**src/rtl/fetch_pkg.sv**
```systemverilog
`default_nettype none
// ============================================================================
// Module   : fetch_pkg
// Purpose  : Shared types and defaults for the instruction fetch queue.
// Revision : 1.0  initial release
// ============================================================================
package fetch_pkg;

  localparam int DATA_WIDTH    = 32;
  localparam int DEFAULT_DEPTH = 4;

  typedef enum logic [0:0] {
    RUN   = 1'b0,
    DRAIN = 1'b1
  } fetch_state_e;

  typedef struct packed {
    logic [DATA_WIDTH-1:0] pc;
    logic [DATA_WIDTH-1:0] instr;
    logic                  filled;
  } fetch_slot_t;

endpackage
`default_nettype wire

```
**src/rtl/fetch_slot_array.sv**
```systemverilog
`default_nettype none
// ============================================================================
// Module   : fetch_slot_array
// Purpose  : Slot storage {pc, instr, filled} with allocate/fill/retire/clear.
// Revision : 1.0  initial release
// ============================================================================
module fetch_slot_array #(
  parameter  int DATA_WIDTH = 32,
  parameter  int DEPTH      = 4,
  localparam int IW         = $clog2(DEPTH)
) (
  input  logic                  clk,
  input  logic                  rst,
  input  logic                  clear_i,
  input  logic                  alloc_i,
  input  logic [IW-1:0]         alloc_idx_i,
  input  logic [DATA_WIDTH-1:0] alloc_pc_i,
  input  logic                  fill_i,
  input  logic [IW-1:0]         fill_idx_i,
  input  logic [DATA_WIDTH-1:0] fill_data_i,
  input  logic                  retire_i,
  input  logic [IW-1:0]         head_idx_i,
  output logic [DATA_WIDTH-1:0] head_pc_o,
  output logic [DATA_WIDTH-1:0] head_instr_o,
  output logic                  head_filled_o
);

  logic [DATA_WIDTH-1:0] pc_q    [DEPTH];
  logic [DATA_WIDTH-1:0] instr_q [DEPTH];
  logic [DEPTH-1:0]      filled_q;

  // Allocate, fill and retire never target the same slot in one cycle.
  always_ff @(posedge clk or posedge rst) begin
    if (rst) begin
      for (int s = 0; s < DEPTH; s++) begin
        pc_q[s]    <= '0;
        instr_q[s] <= '0;
      end
      filled_q <= '0;
    end else if (clear_i) begin
      for (int s = 0; s < DEPTH; s++) begin
        pc_q[s]    <= '0;
        instr_q[s] <= '0;
      end
      filled_q <= '0;
    end else begin
      if (alloc_i) begin
        pc_q[alloc_idx_i]     <= alloc_pc_i;
        instr_q[alloc_idx_i]  <= '0;
        filled_q[alloc_idx_i] <= 1'b0;
      end
      if (fill_i) begin
        instr_q[fill_idx_i]  <= fill_data_i;
        filled_q[fill_idx_i] <= 1'b1;
      end
      if (retire_i) begin
        filled_q[head_idx_i] <= 1'b0;
      end
    end
  end

  assign head_pc_o     = pc_q[head_idx_i];
  assign head_instr_o  = instr_q[head_idx_i];
  assign head_filled_o = filled_q[head_idx_i];

endmodule
`default_nettype wire

```
**src/rtl/fetch_queue.sv**
```systemverilog
`default_nettype none
// ============================================================================
// Module   : fetch_queue
// Purpose  : In-order instruction fetch queue with flush/drain of responses.
// Revision : 1.0  initial release
// ============================================================================
module fetch_queue #(
  parameter int DATA_WIDTH = fetch_pkg::DATA_WIDTH,
  parameter int DEPTH      = fetch_pkg::DEFAULT_DEPTH
) (
  input  logic                  clk,
  input  logic                  rst,
  input  logic [DATA_WIDTH-1:0] pc_in,
  output logic                  pc_adv,
  output logic                  req_valid,
  output logic [DATA_WIDTH-1:0] req_addr,
  input  logic                  req_ready,
  input  logic                  rsp_valid,
  input  logic [DATA_WIDTH-1:0] rsp_data,
  input  logic                  flush,
  output logic                  if_valid,
  output logic [DATA_WIDTH-1:0] if_instr,
  output logic [DATA_WIDTH-1:0] if_pc,
  input  logic                  id_ready
);
  import fetch_pkg::*;

  localparam int            IW   = $clog2(DEPTH);
  localparam int            CW   = IW + 1;
  localparam logic [CW-1:0] FULL = CW'(DEPTH);

  fetch_state_e  state_q, state_d;
  logic [IW-1:0] head_q, head_d, tail_q, tail_d, fillp_q, fillp_d;
  logic [CW-1:0] occ_q, occ_d, pend_q, pend_d, drop_q, drop_d;

  logic                  w_accept, w_rsp_any, w_fill, w_retire, w_head_filled;
  logic [CW-1:0]         w_inflight;
  logic [DATA_WIDTH-1:0] w_head_pc, w_head_instr;

  // pend counts live (slot-backed) requests, drop counts orphaned ones; at
  // most one of them is nonzero, so their sum never exceeds DEPTH.
  assign w_inflight = pend_q + drop_q;
  assign w_rsp_any  = rsp_valid && (w_inflight != '0);
  assign w_fill     = w_rsp_any && (drop_q == '0) && !flush;
  assign w_accept   = req_valid && req_ready;
  assign w_retire   = if_valid && id_ready;

  assign pc_adv   = w_accept;
  assign req_addr = pc_in;
  assign if_valid = w_head_filled && !flush;
  assign if_pc    = w_head_pc;
  assign if_instr = w_head_instr;

  always_ff @(posedge clk or posedge rst) begin
    if (rst) state_q <= RUN;
    else     state_q <= state_d;
  end

  always_comb begin
    state_d = state_q;
    if (flush)                                 state_d = (drop_d != '0) ? DRAIN : RUN;
    else if (state_q == DRAIN && drop_q == '0) state_d = RUN;
  end

  always_comb begin
    req_valid = 1'b0;
    if (!rst && !flush && state_q == RUN && occ_q < FULL) req_valid = 1'b1;
  end

  always_comb begin
    if (flush) begin
      head_d  = '0;
      tail_d  = '0;
      fillp_d = '0;
      occ_d   = '0;
      pend_d  = '0;
      drop_d  = w_inflight - CW'(w_rsp_any);
    end else begin
      head_d  = head_q + IW'(w_retire);
      tail_d  = tail_q + IW'(w_accept);
      fillp_d = fillp_q + IW'(w_fill);
      occ_d   = occ_q + CW'(w_accept) - CW'(w_retire);
      pend_d  = pend_q + CW'(w_accept) - CW'(w_fill);
      drop_d  = drop_q - CW'(w_rsp_any && (drop_q != '0));
    end
  end

  always_ff @(posedge clk or posedge rst) begin
    if (rst) begin
      head_q  <= '0;
      tail_q  <= '0;
      fillp_q <= '0;
      occ_q   <= '0;
      pend_q  <= '0;
      drop_q  <= '0;
    end else begin
      head_q  <= head_d;
      tail_q  <= tail_d;
      fillp_q <= fillp_d;
      occ_q   <= occ_d;
      pend_q  <= pend_d;
      drop_q  <= drop_d;
    end
  end

  fetch_slot_array #(
    .DATA_WIDTH (DATA_WIDTH),
    .DEPTH      (DEPTH)
  ) u_slots (
    .clk           (clk),
    .rst           (rst),
    .clear_i       (flush),
    .alloc_i       (w_accept),
    .alloc_idx_i   (tail_q),
    .alloc_pc_i    (pc_in),
    .fill_i        (w_fill),
    .fill_idx_i    (fillp_q),
    .fill_data_i   (rsp_data),
    .retire_i      (w_retire),
    .head_idx_i    (head_q),
    .head_pc_o     (w_head_pc),
    .head_instr_o  (w_head_instr),
    .head_filled_o (w_head_filled)
  );

endmodule
`default_nettype wire

```
**config.mk**
```make
export PLATFORM = asap7
export DESIGN_NAME = fetch_queue
export DESIGN_NICKNAME = d
export VERILOG_FILES = /design/src/rtl/fetch_pkg.sv /design/src/rtl/fetch_slot_array.sv /design/src/rtl/fetch_queue.sv
export SDC_FILE = /design/constraint.sdc
export NUM_CORES = 1
export LEC_CHECK = 0
export BUFFER_PORTS_ARGS = -buffer_cell BUFx4_ASAP7_75t_R
export CAP_MARGIN = 15
export CELL_PAD_IN_SITES_DETAIL_PLACEMENT = 0
export CELL_PAD_IN_SITES_GLOBAL_PLACEMENT = 1
export CORE_ASPECT_RATIO = 1.2
export CORE_UTILIZATION = 30
export CORNER = BC
export DETAILED_ROUTE_END_ITERATION = 10
export PLACE_DENSITY = 0.61
export SYNTH_ARGS = -nofsm -noshare
export SYNTH_HDL_FRONTEND = slang
export SYNTH_SLANG_ARGS = --single-unit
```
**constraint.sdc**
```tcl
# times in ps, capacitances in fF
create_clock -name clk -period 1460 [get_ports clk]
set_clock_uncertainty 5 [all_clocks]
set_input_delay 292 -clock clk [delete_from_list [all_inputs] [get_ports clk]]
set_output_delay 292 -clock clk [all_outputs]
set_load 5 [all_outputs]
```
## After elaboration in Yosys (flattened, before gate mapping)

Index checks and enable logic that the tools add are counted.

- Register bits: 276
- Word-level logic and storage cells: 115

- Add/subtract/negate cells: 10
- $lt $le $gt $ge: 12
- Multiplexer cells: 42
- Bitwise logic cells: 11
- Reduce and logical (&&, ||, !) cells: 24

Operators with widths:

| cell | number |
|---|---|
| 128-bit 2-to-1 mux | 6 |
| 128-bit bitwise mux | 2 |
| 32-bit 2-to-1 mux | 6 |
| 128-bit bitwise AND | 1 |
| 32-bit binary-select mux with 2-bit select | 2 |
| 32-bit demux with 2-bit select | 2 |
| 128-bit inverter | 1 |
| 4-bit 2-to-1 mux | 6 |
| 1-bit logical AND | 16 |
| 3-bit by 1-bit subtractor with 3-bit output | 4 |
| 3-bit >= comparator (second input constant) | 3 |
| 2-bit by 3-bit < comparator with 1-bit output (second input constant) | 3 |
| 3-bit 2-to-1 mux | 3 |
| 2-bit inverter with 3-bit output | 3 |
| 3-bit nonzero test | 3 |
| 4-bit bitwise AND | 2 |
| 1-bit 2-to-1 mux | 8 |
| 4-bit inverter | 2 |
| 2-bit by 1-bit adder with 2-bit output | 3 |
| 3-bit by 1-bit adder with 3-bit output | 2 |
| 1-bit demux with 2-bit select | 3 |
| 2-bit by 1-bit >= comparator with 1-bit output (second input constant) | 3 |
| 3-bit by 1-bit < comparator with 1-bit output (second input constant) | 2 |
| 2-bit 2-to-1 mux | 3 |
| other kinds (8) | 10 |

## Depth between registers and ports, before layout

Gate-level depths: netlist (run 1).

- Depth in word-level cells: 14
- Depth in mapped cells: 10

## Modules after synthesis

Synthesis (run 1) repeated with hierarchy kept, for this count alone.

- Cells, all modules: 1,556
- Area total of the unflattened synthesis: 220.391 um^2

By module, submodules not included:

| module | times used | cells each | area an instance (um^2) | seq. area each (um^2) |
|---|---|---|---|---|
| fetch_slot_array | 1 | 1,412 | 201.510 | 98.561 |
| fetch_queue | 1 | 144 | 18.881 | 6.065 |

## Worst setup path before layout (run 1)

Ideal clock, no wire load.

- Path kind: input port to output port
- Start point: in rst
- End point: out req_valid
- Arrival time: 958.2 ps
- Required time: 1,163.0 ps
- Path slack: 204.8 ps
- Stages on the path: 2
- Buffers on the path: 0
- Path through: INVx1 > AND4x1

- Longest elaborated chain between the ends: 5

Ends and longest elaborated chain:

| element | line | source |
|---|---|---|
| start, declared | fetch_queue.sv:12 | `input logic rst,` |
| 1-bit zero test (no source line) | - |  |
| 1-bit logical AND (3 in series) | fetch_queue.sv:67 | `if (!rst && !flush && state_q == RUN && occ_q < FULL) req_valid = 1'b1;` |
| 1-bit 2-to-1 mux | fetch_queue.sv:67 |  |
| end, declared | fetch_queue.sv:15 | `output logic req_valid,` |

No other way between the ends.

## Worst setup path after layout (run 1)

- Start point: in flush
- End point: out pc_adv

- Longest elaborated chain between the ends: 6

Ends and longest elaborated chain:

| element | line | source |
|---|---|---|
| start, declared | fetch_queue.sv:20 | `input logic flush,` |
| 1-bit zero test | fetch_queue.sv:67 |  |
| 1-bit logical AND (3 in series) | fetch_queue.sv:67 |  |
| 1-bit 2-to-1 mux | fetch_queue.sv:67 |  |
| 1-bit logical AND | fetch_queue.sv:45 | `assign w_accept = req_valid && req_ready;` |
| end, declared | fetch_queue.sv:14 | `output logic pc_adv,` |

No other way between the ends.

==> PnR_summary.wiki, run 1 <==
{| class="wikitable"
! Metric !! Value
|-
| Post-CTS setup repair buffer count || 0
|-
| Final Hold Violating Endpoints || 0
|-
| Number of clock buffers inserted by TritonCTS || 17
|-
| Core Footprint || 755.8 um2
|-
| Maximum frequency from static timing analysis || about 1300 MHz
|-
| Critical-path maximum fanout || 42
|-
| Commonest register cell after synthesis || DFFASRHQNx1
|-
| Vias in the first global route || 15.00k
|-
| Max stage delay cell, worst path || BUFx3
|-
| Width of the die || 27.25 um
|-
| Type of origin of the critical path || input port
|-
| Largest stage delay on the critical path || 37 ps
|-
| Synthesized area per cell || 0.1425 um2
|-
| Biggest area contributors in the synthesized netlist || DFFASRHQNx1 (46%), NAND2x1 (11%), OA211x2 (11%)
|-
| Setup repair after global routing missed its margin || no
|-
| Clock root cell || BUFx8
|-
| Sort of element at the end of the critical path || primary output
|-
| Pwr per Cell Area || 2095 nW/um2
|-
| Max H-tree Level || 1
|-
| Run status || finished with violations
|-
| Flip-flop and latch count after synthesis || 276
|-
| Wire length of the first global-routing pass || just under 9000 um
|-
| Total wirelength of the detailed-routed design || 5729 um
|-
| Max Cap Violations || 0
|-
| Number of filler instances in the final layout || approximately 3.6k
|-
| Total negative slack || 0 ps
|-
| Placed wire-length estimate after detailed placement || 3198 um
|-
| CTS Sinks || approximately 280
|-
| CTS clock-pin slew for the worst setup and hold paths || roughly 13 ps
|-
| Total global routing track utilization || 7.735%
|-
| Vias per cell || 7.457
|-
| Critical path type || in2out
|-
| Insertion delay to the later sink of the worst-skew pair || 70 ps
|-
| Arr. time, crit path || 453 ps
|-
| Largest net degree at the start of global routing || 130
|-
| Critical Path, Cell by Cell || BUFx4 > OR5x1 > BUFx3 > INVx2 > BUFx4
|-
| Part of the Yosys area used for sequential elements || 45.60%
|-
| Nets || 1980
|-
| Post-synthesis instance area || around 230 um2
|-
| Proportion of netlist area held by the largest area contributor || 45.60%
|-
| Violated checks || max-slew violations
|-
| Total of buffers placed on input and output ports || 168
|-
| Setup violations, final || 0
|-
| Maximum vdd ir drop || 0.9352 mV
|-
| Overflow left after global routing || 0
|-
| Gpl congestion || 0.5463
|-
| DIE AREA || 879.9 um2
|-
| Routed via count || 16.38k
|-
| Clock Tree Buf Depth || 3
|-
| Hold Path Class || reg2reg
|-
| Synthesized netlist cell count || 1610
|-
| Antenna viol nets, final || 0
|-
| Netlist cell types || 29
|-
| Number of DRC violations after detailed-routing iteration 0 || ~370
|-
| Average routed wire per standard cell || 2.609 um
|-
| Post-synthesis cell type with the largest combined area || DFFASRHQNx1
|-
| Worst slew margin relative to its limit || -5.973%
|-
| Count of instances resized after the clock tree is built || 0
|-
| Shortest clock period the worst path allows after layout || 750.5 ps
|-
| Floorplan row count || roughly 110
|-
| Residual DRC || 0
|-
| # hold bufs at CTS || 0
|-
| Synthesis Warnings || 1
|-
| Area growth, synth to finish || 13.98%
|-
| Worst path most repeated cell || BUFx4
|-
| Die height || 32.29 um
|-
| Post-synth ARST share || 100.0%
|-
| Sequential cell area || 104.6 um2
|-
| Clock tree from TritonCTS || built
|-
| Number of top-level pins || 169
|-
| Area occupied by multi-input gates || 106.6 um2
|-
| Leakage || ~140 nW
|-
| Slew at the pin closest to its max-slew limit || around 340 ps
|-
| Fraction of final layout cells sized beyond drive strength 1 || 27.58%
|-
| Tot Pwr || 547.8 uW
|-
| Initial core utilization || 30.36%
|-
| Period utilization || 51.40%
|-
| Diode insertion count for antenna repair || 0
|-
| First-pass iteration count of the detailed router || 4
|-
| Critical path required time || about 1200 ps
|-
| Max Transition Viols Final || 63
|}
==> cell type report <==
class	count	share of cell area, %
inverter	88	1.505
multi-input combinational	1063	40.78
clock buffer	25	2.486
clock inverter	5	0.1840
timing repair buffer	185	7.326
tap	278	3.100
sequential	276	40.01
tie	276	4.616
==> synth_stat cells, types with 2 or more instances <==
library cell  count
AND2x2           11
AND3x1            4
AND4x1            3
AO21x1           73
AOI21x1         131
BUFx2           133
BUFx3            43
BUFx6f            5
DFFASRHQNx1     276
FAx1              3
INVx1            87
NAND2x1         296
NOR2x1            9
OA211x2         207
OA21x2            7
OAI21x1          66
OR2x2            68
OR3x1           164
OR4x1             2
XNOR2x2          13
==> cells by family (layout without fill, tap and decap cells) <==
logic type	after synthesis	count (layout)	synth area share [%]
xor gates and xnor gates	15	15	1.055
adders and majority gates	3	3	0.2669
DFF	276	276	45.60
other	1	276	0.01906
AOI/OAI and AO/OA	487	487	23.82
and+or+nand+nor	558	558	21.32
buffers and inverters	270	303	7.918
==> placed cells by master, fill, tap and decap left out, types with 5 or more instances in the layout <==
cell type,netlist,final
OR2x2,68,68
BUFx6f,5,5
NOR2x1,9,9
BUFx16f,0,15
AO21x1,73,73
OR3x1,164,162
INVx1,87,84
AOI21x1,131,131
OAI21x1,66,66
NAND2x1,296,296
AND2x2,11,11
OA21x2,7,7
BUFx3,43,11
BUFx4,0,168
BUFx12,0,5
DFFASRHQNx1,276,276
TIEHIx1,1,276
XNOR2x2,13,13
OA211x2,207,207
==> stage by stage <==
stage	worst slack (ps)	area (um2)	hold WS [ps]	util, %	cells
after global placement	708.3	254.2	41.56	33.64	2165
after detailed placement	708.6	254.5	41.28	33.68	2166
final	709.5	261.5	41.73	34.60	2196
after global routing	703.1	261.5	43.02	34.60	2196
after CTS	707.7	261.5	41.81	34.60	2196
after floorplan	204.8	241.5	39.25	-	1885
==> routing by layer <==
| metal | up-vias | global-route usage, % | wire (um) |
|---|---|---|---|
| M6 | 0 | 0 | 3 |
| M4 | 86 | 1.840 | 543 |
| M7 | - | 0 | 0 |
| M3 | 900 | 16.08 | 2839 |
| M1 | 5757 | - | - |
| M5 | 2 | 1.148 | 116 |
| M2 | 9631 | 18.58 | 2226 |
==> state kept, by name, indices dropped and copies added, names as in the netlist <==
signal            cells
pend_q                3
u_slots.filled_q      4
u_slots.instr_q     128
drop_q                3
occ_q                 3
u_slots.pc_q        128
head_q                2
state_q               1
tail_q                2
fillp_q               2
==> final timing paths <==
check                                     from                  end  slack (ps)  cells after the start
max                                      flush               pc_adv         710                      5
max in group asynchronous                  rst  u_slots.instr_q[49]        1057                      4
max reg2reg                          pend_q[0]  u_slots.instr_q[25]        1051                      6
min                        u_slots.instr_q[32]  u_slots.instr_q[32]          42                      2
min reg2reg                u_slots.instr_q[32]  u_slots.instr_q[32]          42                      2
min in group asynchronous                  rst     u_slots.pc_q[34]         238                      2
==> critical path: cells and delay by family <==
kind                   cells  cell delay [ps]
buffers and inverters      4              117
and+or+nand+nor            1               35
==> where the power goes <==
| part | switching (mW) | internal (mW) | leakage, nW |
|---|---|---|---|
| Sequential | 0.00944 | 0.173 | 27.5 |
| Combinational | 0.0765 | 0.0538 | 101 |
| Clock | 0.108 | 0.127 | 6.78 |
| Total | 0.194 | 0.353 | 135 |
Note: power is estimated with default switching activity, not from simulation.
==> run 2, diff against run 1 <==
Settings changed: PLACE_DENSITY 0.61 to 0.63.
Clock period 1460 ps to 665 ps, I/O delays scaled along.
==> run 2 against run 1 <==
The run still ends with max-slew violations unresolved. Sequential power grew 120%. Combinational power rose by 120%. Power rose by 120%. Sequential cell count did not move. Final area hardly changed. Count of clock-buffer cells in the layout rose by 2. Worst setup slack got worse by 550 ps. Register-to-register slack worse by 790 ps. Die area did not move. First-iteration DRC count increased by 4.0%. Highest routed layer is now M5.
==> PnR_summary.wiki, run 2 (same netlist as run 1, synthesis figures left out) <==
{| class="wikitable"
! Metric !! Value
|-
| Vias in the first global route || 14.85k (was 15.00k)
|-
| Slew at the pin closest to its max-slew limit || 435.2 ps (was 339.1 ps)
|-
| Shortest clock period the worst path allows after layout || 505.1 ps
|-
| Final instance area || 261.8 um2 (was 261.5 um2)
|-
| Smallest hold slack || 42.15 ps (was 41.73 ps)
|-
| Critical-path maximum fanout || 151 (was 42)
|-
| Proportion of power drawn by flip-flops and latches || 33.4% (was 33.2%)
|-
| Clock Tree Buf Depth || 3 (unchanged)
|-
| Final Hold Violating Endpoints || 0 (unchanged)
|-
| Commonest non-fill, non-tap cell in the layout || NAND2x1 (unchanged)
|-
| Count of instances resized after the clock tree is built || 0 (unchanged)
|-
| Max H-tree Level || 1 (unchanged)
|-
| Number of DRC violations after detailed-routing iteration 0 || 389 (was 374)
|-
| Run status || finished with violations (unchanged)
|-
| Period utilization || roughly 76%
|-
| Average routed wire per standard cell || 2.589 um (was 2.609 um)
|-
| Clock root cell || BUFx8 (unchanged)
|-
| Final cell utilization of the core || 34.63% (was 34.60%)
|-
| Worst slew margin relative to its limit || -35.98% (was -5.973%)
|-
| Type of origin of the critical path || register (was input port)
|-
| Largest registers || u_slots.instr_q (128), u_slots.pc_q (128), u_slots.filled_q (4) (unchanged)
|-
| Number of top-level pins || 169 (unchanged)
|-
| Total negative slack || 0 ps (unchanged)
|-
| Placed wire-length estimate after detailed placement || 3202 um (was 3198 um)
|-
| # hold bufs at CTS || 0 (unchanged)
|-
| Nets || 1981 (was 1980)
|-
| Antenna viol nets, final || 0 (unchanged)
|-
| Clock tree from TritonCTS || built (unchanged)
|-
| Max Transition Viols Final || 75 (was 63)
|-
| Maximum frequency from static timing analysis || 1980 MHz
|-
| Area growth, synth to finish || 14.08% (was 13.98%)
|-
| Critical path required time || 527 ps (was 1163 ps)
|-
| Residual DRC || 0 (unchanged)
|-
| Number of clock buffers inserted by TritonCTS || 17 (unchanged)
|-
| Die height || 32.29 um (unchanged)
|-
| Floorplan row count || 111 (unchanged)
|-
| Total global routing track utilization || 7.570% (was 7.735%)
|-
| Maximum vdd ir drop || 2.320 mV (was 0.9352 mV)
|-
| Post-place setup slack || 158.8 ps (was 708.6 ps)
|-
| Violated checks || max-slew violations (unchanged)
|-
| Routed via count || 16.52k (was 16.38k)
|-
| Internal power summed over all cells || 778.5 uW (was 353.4 uW)
|-
| Leakage || 135.6 nW (was 135.2 nW)
|-
| Initial core utilization || 30.36% (unchanged)
|-
| Non-filler instance count after layout || 2195 (was 2196)
|-
| Wire length of the first global-routing pass || 8572 um (was 8723 um)
|-
| Hold Path Class || reg2reg (unchanged)
|-
| Tot Pwr || 1.195 mW (was 547.8 uW)
|-
| Diode insertion count for antenna repair || 0 (unchanged)
|-
| CTS Sinks || 276 (unchanged)
|-
| Vias per cell || 7.526 (was 7.457)
|-
| Gate power share || 24.1% (was 23.8%)
|-
| CTS clock-pin slew for the worst setup and hold paths || 15 ps (was 13 ps)
|-
| Fraction of final layout cells sized beyond drive strength 1 || 27.54% (was 27.58%)
|-
| Total of buffers placed on input and output ports || 168 (unchanged)
|-
| Sort of element at the end of the critical path || primary output (unchanged)
|-
| Overflow left after global routing || 0 (unchanged)
|-
| Net switching power || 416.1 uW (was 194.2 uW)
|-
| DIE AREA || 879.9 um2 (unchanged)
|-
| Width of the die || 27.25 um (unchanged)
|-
| Critical path type || reg2out (was in2out)
|-
| Max Cap Violations || 0 (unchanged)
|-
| Worst setup slack after layout || 159.9 ps (was 709.5 ps)
|-
| Fraction of power consumed by the clock network || 42.5% (was 43.0%)
|-
| Core Footprint || 755.8 um2 (unchanged)
|-
| DP Area || 254.3 um2 (was 254.5 um2)
|-
| Post-CTS setup repair buffer count || 0 (unchanged)
|-
| Setup repair after global routing missed its margin || no (unchanged)
|-
| Gpl congestion || 0.5386 (was 0.5463)
|-
| Number of placed instances, taps included || 2165 (was 2166)
|-
| Largest net degree at the start of global routing || 152 (was 130)
|-
| Arr. time, crit path || 367 ps (was 453 ps)
|-
| Pwr per Cell Area || 4564 nW/um2 (was 2095 nW/um2)
|-
| First-pass iteration count of the detailed router || 4 (unchanged)
|-
| Commonest cells after routing, fill and taps aside || NAND2x1 (296), DFFASRHQNx1 (276), TIEHIx1 (276), OA211x2 (207), BUFx4 (168) (unchanged)
|-
| Insertion delay to the later sink of the worst-skew pair || 65 ps (was 70 ps)
|-
| Proportion of total power due to net switching || 34.83% (was 35.45%)
|-
| Setup violations, final || 0 (unchanged)
|-
| Total wirelength of the detailed-routed design || 5682 um (was 5729 um)
|}
[run 2: path summary, 6_finish.rpt]
| path | from | end | slack, ps | cells after the start |
|---|---|---|---|---|
| max | head_q[1] | if_instr[27] | 160 | 6 |
| min | u_slots.instr_q[32] | u_slots.instr_q[32] | 42 | 2 |
| max reg2reg | pend_q[1] | u_slots.instr_q[48] | 263 | 6 |
| min reg2reg | u_slots.instr_q[32] | u_slots.instr_q[32] | 42 | 2 |
| max in group asynchronous | rst | u_slots.pc_q[12] | 331 | 4 |
| min in group asynchronous | rst | occ_q[2] | 74 | 2 |
[run 2: area by class of cell]
cell class                      count  area, um2
Fill cell                        3555      494.0
Multi-Input combinational cell   1063      106.6
Sequential cell                   276      104.6
Timing Repair Buffer              186      19.54
Tie cell                          276      12.07
Tap cell                          278      8.106
Clock buffer                       27      6.736
Inverter                           88      3.966
Clock inverter                      1    0.07290
[run 2: power groups by stage]
| stage | combinational [mW] | sequential, mW | clock, mW |
|---|---|---|---|
| 3_5_place_dp | 0.285 | 0.409 | 0 |
| 4_1_cts | 0.287 | 0.400 | 0.517 |
| 6_report | 0.287 | 0.400 | 0.508 |
| 5_1_grt | 0.301 | 0.400 | 0.534 |
| 3_3_place_gp | 0.284 | 0.408 | 0 |
| 2_1_floorplan | 0.219 | 0.407 | 0 |
[run 2: critical path: stages (launching register included)]
cell and delay (ps):
DFFASRHQNx1 50, BUFx6f 62, BUFx3 65, OR2x2 30, OAI21x1 8, AO21x1 22, BUFx4 25
[run 2: per-layer routing]
layer / share of wire, % / vias up / routed length (um) / GRT usage, %
M1: - / 5757 / - / -
M2: 41 / 9789 / 2307 / 18.99
M3: 49 / 885 / 2798 / 15.42
M4: 7.9 / 88 / 449 / 1.299
M5: 2.2 / 0 / 126 / 1.189
M6: 0 / 0 / 0 / 0
M7: 0 / - / 0 / 0
==> run 3, diff against run 2 <==
Settings changed: PLACE_DENSITY 0.63 to 0.61.
Clock period 665 ps to 510 ps, I/O delays scaled along.
==> run 3 against run 2 <==
The flow now finishes without violations. Final cell count grew 0.50%. Routed wire length shrank 0.97%. Sequential power grew 30%. Die area is the same. Largest power group unchanged.
==> PnR_summary.wiki, run 3 (same netlist as run 1, synthesis figures left out) <==
{| class="wikitable"
! Metric !! Value
|-
| Run status || finished clean (was finished with violations)
|-
| Number of placed instances, taps included || 2175 (was 2165)
|-
| Initial core utilization || 30.36% (unchanged)
|-
| Maximum frequency from static timing analysis || 2274 MHz
|-
| Area occupied by multi-input gates || 106.6 um2 (unchanged)
|-
| Max Transition Viols Final || 0 (was 75)
|-
| Hold Path Class || reg2reg (unchanged)
|-
| Shortest clock period the worst path allows after layout || roughly 440 ps
|-
| Net switching power || 558.0 uW (was 416.1 uW)
|-
| Min-Delay Endpoint || state_q (was u_slots.instr_q[32])
|-
| Type of origin of the critical path || register (unchanged)
|-
| Clock root cell || BUFx8 (unchanged)
|-
| Count of instances resized after the clock tree is built || 0 (unchanged)
|-
| Slew at the pin closest to its max-slew limit || 248.6 ps (was 435.2 ps)
|-
| Start point of the worst hold path || state_q (was u_slots.instr_q[32])
|-
| DIE AREA || 879.9 um2 (unchanged)
|-
| Insertion delay to the later sink of the worst-skew pair || 67 ps (was 65 ps)
|-
| Number of clock buffers inserted by TritonCTS || 17 (unchanged)
|-
| Vias in the first global route || 14.45k (was 14.85k)
|-
| Clock tree from TritonCTS || built (unchanged)
|-
| Residual DRC || 0 (unchanged)
|-
| Fraction of final layout cells sized beyond drive strength 1 || 27.96% (was 27.54%)
|-
| Sequential cell area || 104.6 um2 (unchanged)
|-
| Final Hold Violating Endpoints || 0 (unchanged)
|-
| Setup violations, final || 0 (unchanged)
|-
| Critical path type || reg2out (unchanged)
|-
| Core Footprint || 755.8 um2 (unchanged)
|-
| Critical-path maximum fanout || 126 (was 151)
|-
| Post-CTS setup repair buffer count || 0 (unchanged)
|-
| Reg-to-Reg Start || drop_q[0] (was pend_q[1])
|-
| Overflow left after global routing || 0 (unchanged)
|-
| Slack of the worst reg-to-reg path || 127 ps (was 263 ps)
|-
| Routed via count || 16.18k (was 16.52k)
|-
| Die height || 32.29 um (unchanged)
|-
| # hold bufs at CTS || 0 (unchanged)
|-
| Clock Tree Buf Depth || 3 (unchanged)
|-
| Gpl congestion || 0.5415 (was 0.5386)
|-
| CTS clock-pin slew for the worst setup and hold paths || 14 ps (was 15 ps)
|-
| Internal power summed over all cells || 997.3 uW (was 778.5 uW)
|-
| Commonest cells after routing, fill and taps aside || NAND2x1 (296), DFFASRHQNx1 (276), TIEHIx1 (276), OA211x2 (207), BUFx4 (168) (unchanged)
|-
| Antenna viol nets, final || 0 (unchanged)
|-
| Nets || 1990 (was 1981)
|-
| Number of top-level pins || 169 (unchanged)
|-
| Area growth, synth to finish || 14.62% (was 14.08%)
|-
| Maximum vdd ir drop || 2.820 mV (was 2.320 mV)
|-
| Largest registers || u_slots.instr_q (128), u_slots.pc_q (128), u_slots.filled_q (4) (unchanged)
|-
| Average routed wire per standard cell || 2.551 um (was 2.589 um)
|-
| Worst hold path depth || 1 (was 2)
|-
| Proportion of power drawn by flip-flops and latches || 33.5% (was 33.4%)
|-
| Width of the die || 27.25 um (unchanged)
|-
| R2R cell count || 7 (was 6)
|-
| Proportion of total power due to net switching || 35.87% (was 34.83%)
|-
| Critical R2R Capture || u_slots.instr_q[67] (was u_slots.instr_q[48])
|-
| Total negative slack || 0 ps (unchanged)
|-
| Number of filler instances in the final layout || 3585 (was 3555)
|-
| Period utilization || 86.24%
|-
| Critical path required time || 403 ps (was 527 ps)
|-
| Commonest non-fill, non-tap cell in the layout || NAND2x1 (unchanged)
|-
| Floorplan row count || 111 (unchanged)
|-
| Sort of element at the end of the critical path || primary output (unchanged)
|-
| Leakage || 137.1 nW (was 135.6 nW)
|-
| Arr. time, crit path || 333 ps (was 367 ps)
|-
| Non-filler instance count after layout || 2206 (was 2195)
|-
| Number of DRC violations after detailed-routing iteration 0 || 407 (was 389)
|-
| Max Cap Violations || 0 (unchanged)
|-
| CTS Sinks || 276 (unchanged)
|-
| Placed wire-length estimate after detailed placement || 3354 um (was 3202 um)
|-
| Worst slew margin relative to its limit || 22.32% (was -35.98%)
|-
| Total wirelength of the detailed-routed design || 5627 um (was 5682 um)
|-
| First-pass iteration count of the detailed router || 4 (unchanged)
|-
| DP Area || 255.6 um2 (was 254.3 um2)
|-
| Total global routing track utilization || 7.541% (was 7.570%)
|-
| Fraction of power consumed by the clock network || 42.6% (was 42.5%)
|-
| Max H-tree Level || 1 (unchanged)
|-
| Largest net degree at the start of global routing || 128 (was 152)
|-
| Setup repair after global routing missed its margin || no (unchanged)
|-
| Diode insertion count for antenna repair || 0 (unchanged)
|-
| Pwr per Cell Area || 5914 nW/um2 (was 4564 nW/um2)
|-
| Vias per cell || 7.334 (was 7.526)
|-
| Final instance area || 263.0 um2 (was 261.8 um2)
|-
| Wire length of the first global-routing pass || 8509 um (was 8572 um)
|-
| Gate power share || 23.9% (was 24.1%)
|-
| Total of buffers placed on input and output ports || 168 (unchanged)
|}
## run 3: cell types whose count changed in the layout (fill, tap and decap cells not counted)
| cell | delta |
|---|---|
| BUFx3 | +3 |
| BUFx8 | -1 |
| BUFx12 | -1 |
| BUFx2 | -1 |
| INVx8 | +1 |
| BUFx6f | +7 |
| BUFx16f | -1 |
| INVx4 | +3 |
| CKINVDCx6p67 | +1 |
## run 3: cell type report
cell class	instances	area share (%)
Multi-Input combinational cell	1063	40.55
Sequential cell	276	39.78
Timing Repair Buffer	195	7.795
Tie cell	276	4.590
Tap cell	278	3.082
Clock buffer	24	2.378
Inverter	88	1.508
Clock inverter	6	0.3160
## run 3: metal layers
| layer | up-vias | wire length [um] | GRT usage [%] |
|---|---|---|---|
| M1 | 5778 | - | - |
| M2 | 9514 | 2360 | 18.97 |
| M3 | 798 | 2700 | 14.97 |
| M4 | 89 | 448 | 1.770 |
| M5 | 0 | 118 | 1.166 |
| M6 | 0 | 0 | 0 |
| M7 | - | 0 | 0 |
## run 3: power groups by stage
stage	Combinational, mW	Clock, mW	Sequential [mW]
3_5_place_dp	0.371	0	0.533
4_1_cts	0.372	0.677	0.521
5_1_grt	0.389	0.702	0.522
2_1_floorplan	0.285	0	0.530
3_3_place_gp	0.370	0	0.533
6_report	0.371	0.663	0.521
## run 3: through the flow
| step | hold slack [ps] | setup slack (ps) | utilization, % | total power [mW] |
|---|---|---|---|---|
| finish | 42.41 | 70.16 | 34.80 | 1.555 |
| global route | 43.36 | 89.01 | 34.80 | 1.612 |
| CTS | 42.21 | 100.7 | 34.76 | 1.571 |
| detailed placement | 42.03 | 133.2 | 33.82 | 0.9035 |
| global placement | 41.41 | 134.7 | 33.82 | 0.9026 |
| floorplan | 39.25 | 49.58 | - | 0.8152 |
## run 3: worst max path at each step
stage,startpoint,endpoint,slack [ps],cells after the start
2_1_floorplan,rst,req_valid,50,2
3_3_place_gp,flush,u_slots.pc_q[55],135,6
3_5_place_dp,flush,u_slots.pc_q[55],133,6
4_1_cts,head_q[1],if_instr[21],101,5
5_1_grt,head_q[1],if_instr[21],89,5
6_report,head_q[1],if_instr[28],70,5
## run 3: critical path: stages (launching register included)
cell         delay [ps]
DFFASRHQNx1          53
BUFx6f               41
NAND2x1              38
OA211x2              25
AO21x1               16
BUFx4                24
